<file path="config.mk">
export PLATFORM = asap7
export DESIGN_NAME = pulse_width_meter_mc
export DESIGN_NICKNAME = d
export VERILOG_FILES = /design/src/rtl/pulse_meter_pkg.sv /design/src/rtl/pulse_meter_channel.sv /design/src/rtl/pulse_width_meter_mc.sv
export SDC_FILE = /design/constraint.sdc
export NUM_CORES = 1
export LEC_CHECK = 0
export ABC_AREA = 1
export BUFFER_PORTS_ARGS = -buffer_cell BUFx2_ASAP7_75t_R
export CAP_MARGIN = 40
export CORE_ASPECT_RATIO = 1.5
export CORE_UTILIZATION = 50
export CORNER = BC
export CTS_BUF_LIST = BUFx8_ASAP7_75t_R
export DETAILED_ROUTE_END_ITERATION = 8
export HOLD_SLACK_MARGIN = 6.0
export PLACE_DENSITY = 0.68
export SKIP_CTS_REPAIR_TIMING = 1
export SYNTH_ARGS = -nofsm -noshare
export SYNTH_HDL_FRONTEND = slang
export SYNTH_SLANG_ARGS = --single-unit
</file>
<file path="constraint.sdc">
# times in ps, capacitances in fF
create_clock -name clk -period 460 [get_ports clk]
set_clock_uncertainty 5 [all_clocks]
set_input_delay 46 -clock clk [delete_from_list [all_inputs] [get_ports clk]]
set_output_delay 46 -clock clk [all_outputs]
set_load 0.5 [all_outputs]
</file>
<file path="src/rtl/pulse_meter_pkg.sv">
// pulse_meter_pkg: shared types and helpers for the multi-channel pulse-width meter
package pulse_meter_pkg;
    // Result fields are sized for the widest supported counters; narrower builds zero-extend
    localparam int PM_CNT_W = 32;
    localparam int PM_TIME_W = 32;
    typedef enum logic [1:0] {IDLE, MEASURE, DONE} pm_state_e;
    typedef struct packed {
        logic [PM_CNT_W-1:0] count;
        logic [PM_TIME_W-1:0] time_ms;
        logic ovf;
    } pm_result_t;
    function automatic int ms_prescale(input int clk_hz);
        return clk_hz >= 2000 ? clk_hz / 1000 : 1;
    endfunction
endpackage

</file>
<file path="src/rtl/pulse_meter_channel.sv">
// pulse_meter_channel: synchronises, edge-detects and times one pulse input
module pulse_meter_channel
    import pulse_meter_pkg::*;
#(
    parameter int CNT_W = 20,
    parameter int TIME_W = 32,
    parameter int CLK_HZ = 50_000_000,
    parameter int SYNC_STAGES = 2
) (
    input  logic       clk,
    input  logic       rst,
    input  logic       pulse_in,
    input  logic       en,
    input  logic       pol,
    output logic       busy,
    output logic       done_tick,
    output logic       store,
    output pm_result_t result
);
    localparam int M = ms_prescale(CLK_HZ);
    localparam int PRE_W = M > 1 ? $clog2(M) : 1;
    pm_state_e state, state_nx;
    logic [SYNC_STAGES-1:0] sync;
    logic act_q, pol_q, pol_eff, active, start, wrap, ovf;
    logic [CNT_W-1:0] cnt;
    logic [PRE_W-1:0] pre;
    logic [TIME_W-1:0] ms;
    assign pol_eff = state == IDLE ? pol : pol_q;
    assign active = sync[SYNC_STAGES-1] ^ ~pol_eff;
    assign start = en & active & ~act_q;
    assign wrap = pre == PRE_W'(M - 1);
    assign busy = state == MEASURE;
    assign store = state == DONE;
    always_comb begin
        state_nx = state == IDLE ? (start ? MEASURE : IDLE)
                 : state == MEASURE ? (!en ? IDLE : active ? MEASURE : DONE)
                 : IDLE;
    end
    always_ff @(posedge clk) begin
        state <= rst ? IDLE : state_nx;
    end
    // Reset preloads the pin level and marks it seen, so a pulse already active is ignored
    always_ff @(posedge clk) begin
        sync <= rst ? {SYNC_STAGES{pulse_in}} : {sync[SYNC_STAGES-2:0], pulse_in};
        act_q <= rst | active;
        pol_q <= pol_eff;
    end
    always_ff @(posedge clk) begin
        if (rst) begin
            cnt <= '0;
            pre <= '0;
            ms <= '0;
            ovf <= 1'b0;
            result <= '0;
            done_tick <= 1'b0;
        end else begin
            done_tick <= store;
            if (store) result <= {PM_CNT_W'(cnt), PM_TIME_W'(ms), ovf};
            if (state == IDLE && start) begin
                cnt <= CNT_W'(1);
                pre <= PRE_W'(M > 1 ? 1 : 0);
                ms <= TIME_W'(M > 1 ? 0 : 1);
                ovf <= 1'b0;
            end else if (busy && active) begin
                cnt <= &cnt ? cnt : cnt + 1'b1;
                pre <= wrap ? '0 : pre + 1'b1;
                if (wrap) ms <= &ms ? ms : ms + 1'b1;
                ovf <= ovf | &cnt | (wrap & &ms);
            end
        end
    end
endmodule

</file>
<file path="src/rtl/pulse_width_meter_mc.sv">
// pulse_width_meter_mc: multi-channel pulse-width meter with shared read port
module pulse_width_meter_mc
    import pulse_meter_pkg::*;
#(
    parameter int CHANNELS = 4,
    parameter int CNT_W = 20,
    parameter int TIME_W = 32,
    parameter int CLK_HZ = 50_000_000,
    parameter int SYNC_STAGES = 2,
    localparam int CH_W = CHANNELS > 1 ? $clog2(CHANNELS) : 1
) (
    input  logic                clk,
    input  logic                rst,
    input  logic [CHANNELS-1:0] pulse_in,
    input  logic [CHANNELS-1:0] ch_en,
    input  logic [CHANNELS-1:0] pol,
    input  logic                rd_req,
    input  logic [CH_W-1:0]     rd_ch,
    output logic [CHANNELS-1:0] busy,
    output logic [CHANNELS-1:0] done_tick,
    output logic [CHANNELS-1:0] fresh,
    output logic                rd_valid,
    output logic [CNT_W-1:0]    rd_count,
    output logic [TIME_W-1:0]   rd_time_ms,
    output logic                rd_ovf
);
    pm_result_t result [CHANNELS];
    pm_result_t sel;
    logic [CHANNELS-1:0] store, clr;
    logic hit, unused_sel;
    assign hit = 32'(rd_ch) < CHANNELS;
    assign sel = hit ? result[rd_ch] : '0;
    assign clr = (rd_req && hit) ? CHANNELS'(1) << rd_ch : '0;
    assign unused_sel = ^sel;
    for (genvar i = 0; i < CHANNELS; i++) begin : g_ch
        pulse_meter_channel #(
            .CNT_W(CNT_W), .TIME_W(TIME_W), .CLK_HZ(CLK_HZ), .SYNC_STAGES(SYNC_STAGES)
        ) u_ch (
            .clk(clk), .rst(rst), .pulse_in(pulse_in[i]), .en(ch_en[i]), .pol(pol[i]),
            .busy(busy[i]), .done_tick(done_tick[i]), .store(store[i]), .result(result[i])
        );
    end
    // A completion in the same cycle as a read keeps fresh set; the read sees the old result
    always_ff @(posedge clk) begin
        if (rst) begin
            fresh <= '0;
            rd_valid <= 1'b0;
            rd_count <= '0;
            rd_time_ms <= '0;
            rd_ovf <= 1'b0;
        end else begin
            fresh <= store | (fresh & ~clr);
            rd_valid <= rd_req;
            if (rd_req) begin
                rd_count <= sel.count[CNT_W-1:0];
                rd_time_ms <= sel.time_ms[TIME_W-1:0];
                rd_ovf <= sel.ovf;
            end
        end
    end
endmodule

</file>
======== Word-level counts from Yosys, hierarchy flattened ========
Index checks and enable logic that the tools add are counted.
word-level totals
  flip-flop bits (word level) ............. 574
  input bits .............................. 17
  output and inout bits ................... 66
operators by class
  add/sub/neg operators ................... 12
  $lt $le $gt $ge ......................... 1
  equal/unequal tests ..................... 16
  shifts and indexed selects .............. 1
  muxes and demuxes ....................... 56
  bitwise logic cells ..................... 48
  reduce and logical (&&, ||, !) cells .... 40
operators with widths
  operator               count
  $bmux 65 s2            1
  $add 32x1->32 const B  4
  $reduce_and 32->1      4
  $mux 53                2
  $add 20x1->20 const B  4
  $reduce_and 20->1      4
  $add 16x1->16 const B  4
  $eq 16x16->1 const B   4
  $mux 16                4
  $mux 2                 20
  $mux 1                 28
  $not 1->1              16
  $reduce_and 2->1       8
  $and 1x1->1            12
  $or 1x1->1             12
  $reduce_and 3->1       4
  $eq 2x1->1 const B     4
  $eq 2x2->1 const B     4
  $logic_and 1x1->1      8
  $logic_not 2->1        4
  $ne 2x1->1 const B     4
  $reduce_bool 2->1      4
  $reduce_or 2->1        4
  $and 4x4->4            1
  other kinds (7)        10

======== Depth between registers and ports, before layout ========
Gate-level depths: netlist of the first run.
  word-level depth ........................ 9
  gate-level depth with buffers ........... 12

======== Cells and area by module ========
A second synthesis of the first run with hierarchy kept.
unflattened totals
  cells, all modules ...................... 4242
  area total of the unflattened synthesis .. 504.803 um^2
modules (own cells, without submodules)
  module                instances  cells each  area each (um^2)  sequential area each (um^2)
  pulse_meter_channel   4          899         108.286           37.616
  pulse_width_meter_mc  1          646         71.661            16.913

======== Worst setup path before layout of the first run ========
OpenSTA, ideal clock, no wires.
  kind .................................... register to register
  start ................................... reg g_ch[3].u_ch.ms[0]
  end ..................................... reg g_ch[3].u_ch.ms[24]
  setup time .............................. 11.6 ps
  arrival time ............................ 222.6 ps
  path slack .............................. 220.8 ps
  stages on the path, launching flop included .. 11
  period minus slack after synthesis ...... 239.2 ps
  path through ............................ DFFHQNx1 > NOR2x2 > NAND2x2 > NOR2x2 > NAND2x2 > NOR2x2 > NOR2x2 > INVx5 > BUFx12f > NAND2x1 > AOI21x1
between the ends
  longest elaborated chain between the ends .. 3
ends and longest elaborated chain
  what                                                                   line                       source
  from (decl)                                                            pulse_meter_channel.sv:27  logic [TIME_W-1:0] ms;
  from (signal assigned)                                                 pulse_meter_channel.sv:62  ms <= TIME_W'(M > 1 ? 0 : 1);
  from (signal assigned)                                                 pulse_meter_channel.sv:67  if (wrap) ms <= &ms ? ms : ms + 1'b1;
  parallel branches: the longest is 3 deep, another holds $add 32x1->32  n/a
Parallel ways; which one is timed is not known.
A chain may end at the register's enable or synchronous reset.

======== Worst setup path in the final report of the first run ========
  start ................................... reg g_ch[1].u_ch.ms[0]
  end ..................................... reg g_ch[1].u_ch.ms[11]
between the ends
  longest elaborated chain between the ends .. 3
ends and longest elaborated chain
  what                                                                   line
  from (decl)                                                            pulse_meter_channel.sv:27
  from (signal assigned)                                                 pulse_meter_channel.sv:62
  from (signal assigned)                                                 pulse_meter_channel.sv:67
  parallel branches: the longest is 3 deep, another holds $add 32x1->32  n/a
Parallel ways; which one is timed is not known.

==> results.txt, run 1 <==
In this design, the critical path's most frequently occurring cell is NOR2x2. For the worst setup path, the data arrival time is 381 ps. The top-level I/O count is 83.

The number of nets produced by synthesis is roughly 3600. The number of warnings issued by yosys came out at 1. The fraction of post-synthesis cell area in the top cell type by area came out at 37.0%. After detailed routing, the number of remaining DRC violations is 0. The commonest cells after synthesis are DFFHQNx1, INVx1, AOI21x1, NOR2x1, NAND2x1. The count of inserted antenna diode cells is 0. In this run the power density over the cells is approximately 8000 nW/µm². The number of unique standard cell types used by synthesis is 40. The endpoint class of the critical path is a flip-flop. The initial core utilization came out at 50.2%.

The capture point of the critical path is g_ch[1].u_ch.ms[11]$_SDFFE_PP0P_. The depth of the worst register-to-register path came out at 9. The post-placement cell count is 3785. The final worst-path cycle share is slightly above 70%. The largest fanout on the critical path is 23. Compared with the post-synthesis result, the final layout area differs by 5.13%. The sequential share of the synthesized area is between 30% and 40%.

The critical path goes through NOR2x2, NAND2x2, NOR2x2, NAND2x2, NOR2x2, NOR2x1, BUFx3, OAI21x1, AOI21x1. Using the TritonRoute via totals, the vias-per-cell ratio works out to 7.41. The largest vdd supply drop came out at 2.69 mV. The count of endpoints failing setup in the final report came out at 0. The slowest stage of the critical path is the DFFHQNx1 cell.

The post-layout net count is 3634. The floorplan die area is 1030 µm². The pre-antenna-repair detailed-routing pass consisted of 4 iterations. The min-delay analysis places its worst path in the category primary input to flip-flop. The via count of the first global-routing pass was roughly 27000. The count of maximum capacitance violations is 0. The number of clock sinks is 574. The critical setup path kind is flip-flop to flip-flop.

Setup repair after global routing left no endpoint under its margin. The number of vias in the routed layout is 29100. The number of non-filler instances in the completed layout came out at between 3000 and 4000. The number of pins with negative max-slew slack in the final report came out at 0. The final routed wirelength across all metal layers is roughly 9.3 mm. The total congestion overflow after global routing came out at 0. The detailed router put a total of roughly 3.6 mm of wire on M2.

The latest clock arrival within the worst-skew pair is 70 ps. The maximum clock insertion buffer count came out at 3. By instance count, the leading cell after synthesis is DFFHQNx1. The number of DRC markers in iteration 0 came out at 478. The length of routed M4 wiring is around 460 µm. The routability-driven placement congestion ratio came out at 0.568. For flop-to-flop paths, the worst setup slack is about 130 ps. The worst-case headroom to the max-slew limit came out at 34.0%.

The post-synthesis instance area is 452 µm². The largest net degree at the start of global routing is 129. The actual transition at the worst max-transition pin came out at 211 ps. The die is around 27 µm wide. The count of final hold-check violations came out at 0. STA classifies the critical path startpoint as a flip-flop. The run finished with clean final reports. The clock slew at the register clock pins of the worst setup and hold paths is between 10 and 15 ps. The fraction of registers with async set/reset came out at 0%. Wire segments on M3 add up to 5.06 mm in the final route. The endpoint identified for the worst register-to-register timing path is g_ch[1].u_ch.ms[11]$_SDFFE_PP0P_. The number of rows in the core area is ~140.

The layout cell share with drive strength beyond 1 came out at 21.6%. The core region area is about 900 µm². The sum of negative setup slack is 0 ps.

The post-route antenna net violation count came out at 0. Tracing the worst setup path back leads to its startpoint at g_ch[1].u_ch.ms[0]$_SDFFE_PP0P_. The overall die height is ~39 µm. The cell count after synthesis is 3580. The clock buffer count from CTS came out at 67. Once detailed placement completed, the half-perimeter wirelength came to roughly 6.7 mm. The data required time of the critical path came out at 511 ps.

The worst register-to-register path begins at g_ch[1].u_ch.ms[0]$_SDFFE_PP0P_. The minimum period implied by the final worst setup slack came out at roughly 330 ps. The root buffer cell chosen for the clock tree is BUFx8. The most common flop cell mapped by yosys is DFFHQNx1. After synthesis, the cell types taking the most area are DFFHQNx1, AOI21x1, NOR2x1, NAND2x1, OA21x2. The TritonCTS clock tree is built. The number of storage elements in the synthesis netlist came out at 574. The global-route wire length before repair is 14.4 mm. The leakage power is 288 nW. The total number of H-tree levels is 3. The delay of the slowest critical-path stage is ~56 ps. The aggregate global-route resource usage came out at 10.8%. The average instance in the mapped netlist occupies 0.126 µm². Dividing the detail-routed wire length by the instance count gives 2.36 µm. Derived from the worst setup path, the maximum achievable clock frequency is 3.04 GHz. The number of buffers added on ports came out at 82. Of all cell types, the one taking the most synthesized area is DFFHQNx1. The depth of the worst hold-timing path came out at 2.
[power by group]
group,total [mW],internal (mW),switching (mW)
clock,1.56,0.858,0.699
combinational,0.238,0.0926,0.145
sequential,1.92,1.91,0.0154
[cell families after synthesis]
logic type | synth area share [%]
AND/OR/NAND/NOR | 23.1
flip-flops | 37.0
buffers and inverters | 8.24
AO/OA/AOI/OAI | 28.8
XOR/XNOR | 2.87
[state kept, by name (all words and copies together), names as in the netlist]
| register | flops |
|---|---|
| g_ch.u_ch.result | 212 |
| g_ch.u_ch.ms | 128 |
| g_ch.u_ch.cnt | 80 |
| g_ch.u_ch.pre | 64 |
| rd_time_ms | 32 |
| rd_count | 20 |
| g_ch.u_ch.state | 8 |
| g_ch.u_ch.sync | 8 |
| fresh | 4 |
| g_ch.u_ch.act_q | 4 |
| g_ch.u_ch.done_tick | 4 |
| g_ch.u_ch.ovf | 4 |
| g_ch.u_ch.pol_q | 4 |
| rd_ovf | 1 |
| rd_valid | 1 |
[worst min-delay path by stage]
| stage | to | startpoint | slack, ps |
|---|---|---|---|
| final | rd_time_ms[31]$_SDFFE_PP0P_ | rd_req | 10 |
| after global routing | rd_count[12]$_SDFFE_PP0P_ | rd_req | 7 |
| after CTS | g_ch[0].u_ch.sync[0]$_DFF_P_ | pulse_in[0] | -37 |
| after detailed placement | g_ch[1].u_ch.result[37]$_SDFFE_PP0P_ | g_ch[1].u_ch.result[37]$_SDFFE_PP0P_ | 31 |
| after global placement | g_ch[3].u_ch.result[1]$_SDFFE_PP0P_ | g_ch[3].u_ch.result[1]$_SDFFE_PP0P_ | 30 |
| after floorplan | g_ch[1].u_ch.result[37]$_SDFFE_PP0P_ | g_ch[1].u_ch.result[37]$_SDFFE_PP0P_ | 29 |
[metrics by stage]
stage | area [µm²] | hold slack, ps | util, % | total power, mW | worst slack [ps]
floorplan | 452 | 29.3 | - | 2.17 | 221
global placement | 454 | 30.2 | 50.5 | 2.21 | 137
global route | 475 | 6.83 | 52.8 | 3.80 | 119
detailed placement | 456 | 30.8 | 50.6 | 2.21 | 138
CTS | 472 | -37.1 | 52.5 | 3.73 | 134
finish | 475 | 9.84 | 52.8 | 3.72 | 131
[per-layer routing]
metal | GRT usage (%) | part of all wire [%] | vias up
M1 | - | - | 11800
M2 | 23.4 | 38 | 16300
M3 | 24.6 | 55 | 936
M4 | 1.59 | 5.0 | 161
M5 | 2.21 | 2.0 | 0
M6 | 0 | 0 | 0
M7 | 0 | 0 | -
[cell usage in the layout (no fill, tap or decap), types with 33 or more instances in the layout]
cell type,n
OAI21x1,133
BUFx2,113
AND2x2,70
AOI22x1,35
DFFHQNx1,574
OA21x2,276
NOR2x1,378
NAND3x1,53
OA221x2,33
AO21x1,228
NAND2x1,342
BUFx8,86
AND3x1,118
AOI21x1,393
XOR2x2,77
INVx1,503
NOR3x1,39
[layout make-up]
| type | instances | area, µm² |
|---|---|---|
| Fill cell | 4728 | 425 |
| Multi-Input combinational cell | 2318 | 248 |
| Sequential cell | 574 | 167 |
| Inverter | 499 | 22.1 |
| Clock buffer | 86 | 15.0 |
| Timing Repair Buffer | 157 | 13.9 |
| Tap cell | 272 | 7.93 |
| Clock inverter | 26 | 1.43 |
[worst max-delay path, delay by kind of cell (launching register included)]
| kind | cells | cell delay (ps) |
|---|---|---|
| flops | 1 | 56 |
| buf+inv | 1 | 38 |
| compound gates | 2 | 25 |
| simple gates | 6 | 177 |
(Power assumes the default switching activity.)
==> run 2, diff against run 1 <==
- PLACE_DENSITY: 0.68 -> 0.71
- clock period: 460 -> 280 ps (I/O delays scaled with it)
==> run 2 against run 1 <==
  * Via count is 2.0% higher
  * Non-clock buffer count is 89 higher
  * Core utilization rose by 0.61 points
  * Die area unchanged
  * Critical path type unchanged
  * Largest power group unchanged
==> results.txt, run 2 (synthesized netlist as in run 1, its figures left out) <==
The data required time of the critical path was 331 ps (-181 ps). The count of endpoints failing setup in the final report is 0 (unchanged). The largest fanout on the critical path was 39 (+70%).

The internal cell power was 4.53 mW (+58%). The clock network power share was 39.8% (-2.1 points). The layout cell share with drive strength beyond 1 came out at 23.3% (+1.7 points). The core occupancy in the finished layout is 53.4% (+0.61 points). The number of buffers added on ports came out at 82 (unchanged).

The via count of the first global-routing pass is 27100 (+0.72%). The largest net degree at the start of global routing came out at 95 (-26%). The critical path is of the flip-flop to flip-flop type.

The aggregate global-route resource usage was 10.8% (about the same). The share of total power consumed by net switching is 23.7% (+0.58 points). The areal power density over the cells came to 12300 nW/µm² (+58%). The length of routed M4 wiring was 598 µm (+29%). Leaving out fill and tap cells, the most frequent cell in the layout is DFFHQNx1. The final worst-path cycle share came out at 96.0% (+24 points). The actual transition at the worst max-transition pin came out at 225 ps (+13.9 ps).

The number of design rule violations left after detail routing is 0 (unchanged). The TritonCTS clock tree is built. The largest registers in the layout are g_ch.u_ch.result (212), g_ch.u_ch.ms (128), g_ch.u_ch.cnt (80).

The top register by number of flip-flops is g_ch.u_ch.result. The count of maximum capacitance violations came to 0 (unchanged). The net switching power figure came to 1.41 mW (+64%).

The cell at the root of the clock tree is BUFx8. The upper clock frequency limit came to 3.72 GHz (+23%). The number of clock sinks is 574 (unchanged). The clock slew at the register clock pins of the worst setup and hold paths came to 13 ps (about the same). The placed wire-length estimate came out at 6.93 mm (+4.1%).

The number of pins with negative max-slew slack in the final report came out at 0 (unchanged). The average via count per standard cell is 7.39 (-0.24%). The initial core utilization is 50.2% (unchanged). The number of flip-flops under the largest register name came out at 212 (unchanged). The proportion of power drawn by flip-flops and latches was 53.2% (+1.5 points). The total number of H-tree levels is 2 (-1). The total power of the final layout was 5.94 mW (+60%). The floorplan die area is 1030 µm² (unchanged). The M3 layer wire length in the routed design was 5.14 mm (+1.6%). The leakage power is 294 nW (+2.0%). The area of placed instances came out at 462 µm² (+1.3%). The maximum clock insertion buffer count was 3 (unchanged).

The routability-driven placement congestion ratio is 0.574 (+1.2%). The count of final hold-check violations is 0 (unchanged). The worst endpoint data arrival time is 319 ps (-61 ps). STA classifies the critical path endpoint as a flip-flop. The global-route wire length before repair came out at 14.4 mm (+0.33%). In the layout the commonest cells are DFFHQNx1, INVx1, AOI21x1. The total congestion overflow after global routing came out at 0 (unchanged). The clock buffer count from CTS is 61 (-9.0%). The latest clock arrival within the worst-skew pair came to 73 ps (+3 ps).

The M2 layer wirelength in the final routing is 3.50 mm (-1.9%). The combined flip-flop and latch cell area came out at 167 µm² (about the same). The largest vdd supply drop came out at 4.84 mV (+80%). The width of the die was 26.6 µm (unchanged). The total non-filler cell area in the finished layout is 481 µm² (+1.2%). The overall die height is 38.8 µm (unchanged). The number of DRC markers in iteration 0 is 469 (-1.9%). The post-route antenna net violation count was 0 (unchanged). The wire length per cell was 2.34 µm (-0.79%). The core region area came to 900 µm² (unchanged).

The total iterations of the first detailed-routing run came out at 4 (unchanged). The number of non-filler instances in the completed layout was 4020 (+2.2%). The fill cell total of the finished layout is 4716 (-0.25%). The number of rows in the core area came out at 136 (unchanged).

The worst setup path is launched from a flip-flop. The worst-case headroom to the max-slew limit came out at 29.7% (-4.3 points). The part of the total power dissipated in combinational logic came out at 7.0% (+0.6 points).

The run finished with clean final reports. The count of inserted antenna diode cells came out at 0 (unchanged). The sum of negative setup slack came out at 0 ps (unchanged). The post-placement cell count came to 3849 (+1.7%).

The minimum period implied by the final worst setup slack is 269 ps (-60.5 ps). The number of vias in the routed layout is 29700 (+2.0%). The area added between synthesis and finish is 6.34%. The top-level I/O count came out at 83 (unchanged). The area used by multi-input combinational logic is 248 µm² (unchanged). The final routed wirelength across all metal layers came out at 9.41 mm (+1.4%). Setup repair after global routing left no endpoint under its margin. The post-layout net count is 3717 (+2.3%). The min-delay analysis places its worst path in the category primary input to flip-flop.
==> run 2: cell types whose count changed in the layout (fill, tap and decap cells not counted), sizes merged <==
cell	previous run	this run
BUF	243	320
INV	525	536
==> run 2: power by group through the flow <==
stage	logic, mW	registers [mW]	clock network [mW]
final	0.415	3.16	2.36
after global routing	0.431	3.16	2.48
after detailed placement	0.394	3.26	0
after CTS	0.395	3.16	2.39
after floorplan	0.321	3.25	0
after global placement	0.393	3.26	0
==> run 2: path summary, 6_finish.rpt <==
path / depth (start not counted) / slack (ps) / to / start
worst max-delay path: 9 / 11 / g_ch[1].u_ch.ms[15]$_SDFFE_PP0P_ / g_ch[1].u_ch.state[0]$_SDFF_PP0_
worst min-delay path: 4 / 7 / rd_ovf$_SDFFE_PP0P_ / rd_req
worst max register to register: 9 / 11 / g_ch[1].u_ch.ms[15]$_SDFFE_PP0P_ / g_ch[1].u_ch.state[0]$_SDFF_PP0_
worst min register to register: 1 / 31 / g_ch[3].u_ch.result[32]$_SDFFE_PP0P_ / g_ch[3].u_ch.result[32]$_SDFFE_PP0P_
==> run 2: layer usage <==
metal	global-route usage, %	part of all wire (%)	up-vias
M1	-	-	12000
M2	23.6	37	16500
M3	24.7	55	1103
M4	1.76	6.4	140
M5	1.70	1.8	0
M6	0	0	0
M7	0	0	-
==> run 2: through the flow <==
stage / hold WS, ps / setup WS (ps)
6_report: 6.76 / 11.2
4_1_cts: -57.9 / 19.7
3_5_place_dp: 25.9 / 15.5
3_3_place_gp: 25.7 / 20.8
5_1_grt: 6.42 / 1.20
2_1_floorplan: 13.8 / 40.8
==> run 2: area by class of cell <==
class                   instances  share of cell area (%)
well taps                     272                    1.65
repair buffers                246                    4.36
clock buffers                  74                    2.69
flip-flops and latches        574                    34.8
inverters                     499                    4.60
multi-input cells            2318                    51.5
clock inverters                37                   0.403
==> run 2: worst max-delay path, stage by stage (launching register included) <==
cell	delay (ps)
DFFHQNx1	58
AOI21x1	20
INVx2	14
AOI21x1	11
INVx1	14
NAND2x1	12
NAND2x1	21
NAND2x2	13
BUFx6f	25
AOI21x1	22
==> run 3, diff against run 2 <==
- ABC_AREA: 1 -> default
==> run 3 against run 2 <==
  * Worst hold slack gained 4.9 ps
  * Power shrank 2.3%
  * Critical path type unchanged
  * First-iteration DRC count grew 50%
  * Clock power shrank 3%
  * Core utilization grew 1.5 points
  * Critical path depth shrank 2
  * Routed wire length shrank 20%
  * Setup slack lost 6.6 ps
  * Highest routed layer is now M6
  * Critical endpoint is now g_ch[1].u_ch.ms[26]$_SDFFE_PP0P_
==> results.txt, run 3 <==
The run finished with clean final reports. The number of storage elements in the synthesis netlist is 574 (unchanged). The largest fanout on the critical path was 5 (-87%). The total congestion overflow after global routing came out at 0 (unchanged).

The fraction of registers with async set/reset came out at 0% (unchanged). The sum of negative setup slack is 0 ps (unchanged). The top register by number of flip-flops is g_ch.u_ch.result. The startpoint identified for the worst register-to-register timing path is g_ch[1].u_ch.ms[11]$_SDFFE_PP0P_. The fraction of post-synthesis cell area in the top cell type by area was 45.3% (+8.2 points). The overall die height came out at 35.3 µm (-9.1%).

The sequential share of the synthesized area came out at 45.3% (+8.2 points). The net switching power figure came to 1.29 mW (-8.4%). The area added between synthesis and finish came out at 9.27%. The post-route antenna net violation count is 0 (unchanged). The proportion of power drawn by flip-flops and latches came to 54.5% (+1.3 points). The number of vias in the routed layout is 24700 (-17%). The share of total power consumed by net switching came out at 22.2% (-1.5 points). The post-synthesis instance area is 370 µm² (-18%). The worst endpoint data arrival time came out at 334 ps (+15 ps).

The aggregate global-route resource usage is 10.3% (-0.43 points). The width of the die is 24.2 µm (-8.9%). The number of nets produced by synthesis came out at 2785 (-23%). The number of pins with negative max-slew slack in the final report came to 0 (unchanged). The final worst-path cycle share is 98.4% (+2.3 points). The largest total area in the synthesized netlist belongs to DFFHQNx1. The core region area is 735 µm² (-18%).

The areal power density over the cells is 14300 nW/µm² (+16%). The via count of the first global-routing pass is 22500 (-17%). The placed wire-length estimate is 5.51 mm (-20%).

The internal cell power came out at 4.51 mW (-0.45%). The top cell types in the final layout, fill and taps aside, are DFFHQNx1, INVx1, OA211x2. The endpoint of the lowest-slack register-to-register path is g_ch[1].u_ch.ms[26]$_SDFFE_PP0P_. The cell with the most instances after synthesis is DFFHQNx1. The worst setup path is captured at a flip-flop.

The total non-filler cell area in the finished layout was 404 µm² (-16%). The largest vdd supply drop is 5.14 mV (+6.3%). The signal on the critical path passes through OR5x1, OR5x1, OR5x1, OR4x2, OR4x2, XOR2x2, AND2x4. The minimum period implied by the final worst setup slack came out at 275 ps (+6.58 ps).

Setup repair after global routing left no endpoint under its margin. The clock buffer count from CTS was 59 (-3.3%). The depth of the worst register-to-register path is 7 (-2). The part of the total power dissipated in combinational logic came out at 6.1% (-0.9 points).

The initial core utilization came out at 50.3% (+0.060 points). The total buffers and inverters traversed by the critical path was 0 (-3). The commonest non-fill, non-tap cell in the layout is DFFHQNx1. STA classifies the critical path startpoint as a flip-flop. The min-delay analysis places its worst path in the category primary input to flip-flop.

The cell count after synthesis came out at 2768 (-23%). The total number of H-tree levels was 2 (unchanged). The number of clock sinks is 574 (unchanged).

The critical setup path kind is flip-flop to flip-flop. The number of DRC markers in iteration 0 is 703 (+50%). The delay of the slowest critical-path stage is 43 ps (-15 ps). The number of warnings issued by yosys came to 1 (unchanged). The count of final hold-check violations came to 0 (unchanged). The largest net degree at the start of global routing came out at 72 (-24%). The commonest cells after synthesis are DFFHQNx1, INVx1, OA211x2, NAND2x1, BUFx2. The depth of the worst hold-timing path came to 4 (unchanged).

The top-level I/O count came out at 83 (unchanged). The gate family responsible for the most delay along the worst path is simple AND/OR/NAND/NOR gates. The worst-case headroom to the max-slew limit came out at 60.6% (+31 points). The floorplan die area came out at 855 µm² (-17%). The routability-driven placement congestion ratio came out at 0.575 (about the same). The maximum clock insertion buffer count is 3 (unchanged). The wire length per cell came out at 2.33 µm (-0.59%). The latest clock arrival within the worst-skew pair came out at 72 ps (about the same). The worst hold path terminates at rd_time_ms[23]$_SDFFE_PP0P_. The cell seen most often among critical-path stages is OR5x1. The most used flip-flop cell after synthesis is DFFHQNx1. The data required time of the critical path is 339 ps (+8 ps). The count of endpoints failing setup in the final report came out at 0 (unchanged). The total iterations of the first detailed-routing run is 5 (+1). The TritonCTS clock tree is built. The area of placed instances came out at 385 µm² (-17%). The leakage power is 275 nW (-6.2%). The clock slew at the register clock pins of the worst setup and hold paths is 12 ps (about the same). The average footprint of a synthesized cell is 0.134 µm² (+5.8%). The number of design rule violations left after detail routing came out at 0 (unchanged). The count of inserted antenna diode cells is 0 (unchanged). The post-layout net count came out at 2971 (-20%). The cell at the root of the clock tree is BUFx8. The clock network power share came out at 39.5% (-0.3 points). The largest registers in the layout are g_ch.u_ch.result (212), g_ch.u_ch.ms (128), g_ch.u_ch.cnt (80). The number of flip-flops under the largest register name is 212 (unchanged). The average via count per standard cell is 7.63 (+3.2%). The setup slack of the worst register-to-register path was 5 ps (-7 ps). The number of unique standard cell types used by synthesis is 33 (-18%). After synthesis, the cell types taking the most area are DFFHQNx1, OA211x2, NAND2x1, INVx1, AND3x1. The final routed wirelength across all metal layers came out at 7.54 mm (-20%). The actual transition at the worst max-transition pin came out at 126 ps (-98.9 ps). The number of buffers added on ports came out at 82 (unchanged). The global-route wire length before repair is 11.5 mm (-20%). The layout cell share with drive strength beyond 1 is 34.5% (+11 points). The slowest stage of the critical path belongs to the cell OR5x1. The number of rows in the core area came out at 123 (-9.6%). The upper clock frequency limit came out at 3.63 GHz (-2.4%). The count of maximum capacitance violations is 0 (unchanged). The startpoint identified for the worst hold timing path is rd_req.
## run 3: tightest hold or removal path: stages
cell	delay, ps
BUFx2	11
BUFx2	17
BUFx2	21
OA211x2	23
## run 3: final cells by class
| cell class | count | area (µm²) |
|---|---|---|
| fillers | 3609 | 331 |
| repair buffers | 305 | 25.7 |
| multi-input cells | 1667 | 174 |
| inverters | 347 | 15.2 |
| clock buffers | 74 | 12.9 |
| flip-flops and latches | 574 | 167 |
| clock inverters | 27 | 1.33 |
| well taps | 246 | 7.17 |
## run 3: kinds of logic (layout without fill, tap and decap cells)
group	Yosys count	after routing	share of synthesized area [%]
DFF	574	574	45.3
buffers and inverters	527	753	7.67
and+or+nand+nor	986	986	24.4
xor gates and xnor gates	104	104	4.51
AOI/OAI and AO/OA	577	577	18.2
## run 3: metal layers
metal / global-route usage (%) / wire length, µm
M3: 24.4 / 4210
M7: 0 / 0
M5: 2.17 / 189
M6: 0 / 2
M2: 21.3 / 2680
M4: 1.70 / 468
## run 3: per-stage QoR
| step | hold WS [ps] | setup WS (ps) | power (mW) | instances | util [%] |
|---|---|---|---|---|---|
| after global placement | 25.8 | 1.46 | 3.59 | 3081 | 52.4 |
| after detailed placement | 25.8 | -0.434 | 3.59 | 3081 | 52.4 |
| after CTS | -53.9 | 0.857 | 5.80 | 3182 | 54.4 |
| after floorplan | 13.8 | -11.6 | 3.52 | 2768 | - |
| final | 11.6 | 4.57 | 5.80 | 3240 | 55.0 |
| after global routing | 6.66 | 1.50 | 5.92 | 3240 | 55.0 |
## run 3: worst max path at each step
stage | startpoint | endpoint | cells after the start
2_1_floorplan | g_ch[1].u_ch.ms[7]$_SDFFE_PP0P_ | g_ch[1].u_ch.ms[26]$_SDFFE_PP0P_ | 7
3_3_place_gp | g_ch[1].u_ch.pol_q$_DFF_P_ | g_ch[1].u_ch.ms[14]$_SDFFE_PP0P_ | 7
3_5_place_dp | g_ch[1].u_ch.pol_q$_DFF_P_ | g_ch[1].u_ch.ms[10]$_SDFFE_PP0P_ | 7
4_1_cts | g_ch[1].u_ch.sync[1]$_DFF_P_ | g_ch[1].u_ch.ms[14]$_SDFFE_PP0P_ | 7
5_1_grt | g_ch[0].u_ch.pol_q$_DFF_P_ | g_ch[0].u_ch.ms[30]$_SDFFE_PP0P_ | 7
6_report | g_ch[1].u_ch.ms[11]$_SDFFE_PP0P_ | g_ch[1].u_ch.ms[26]$_SDFFE_PP0P_ | 7
## run 3: power groups by stage
stage	logic [mW]	registers (mW)	clock network (mW)
after global routing	0.366	3.16	2.40
after floorplan	0.268	3.26	0
final	0.351	3.16	2.29
after CTS	0.334	3.16	2.31
after detailed placement	0.333	3.26	0
after global placement	0.331	3.26	0
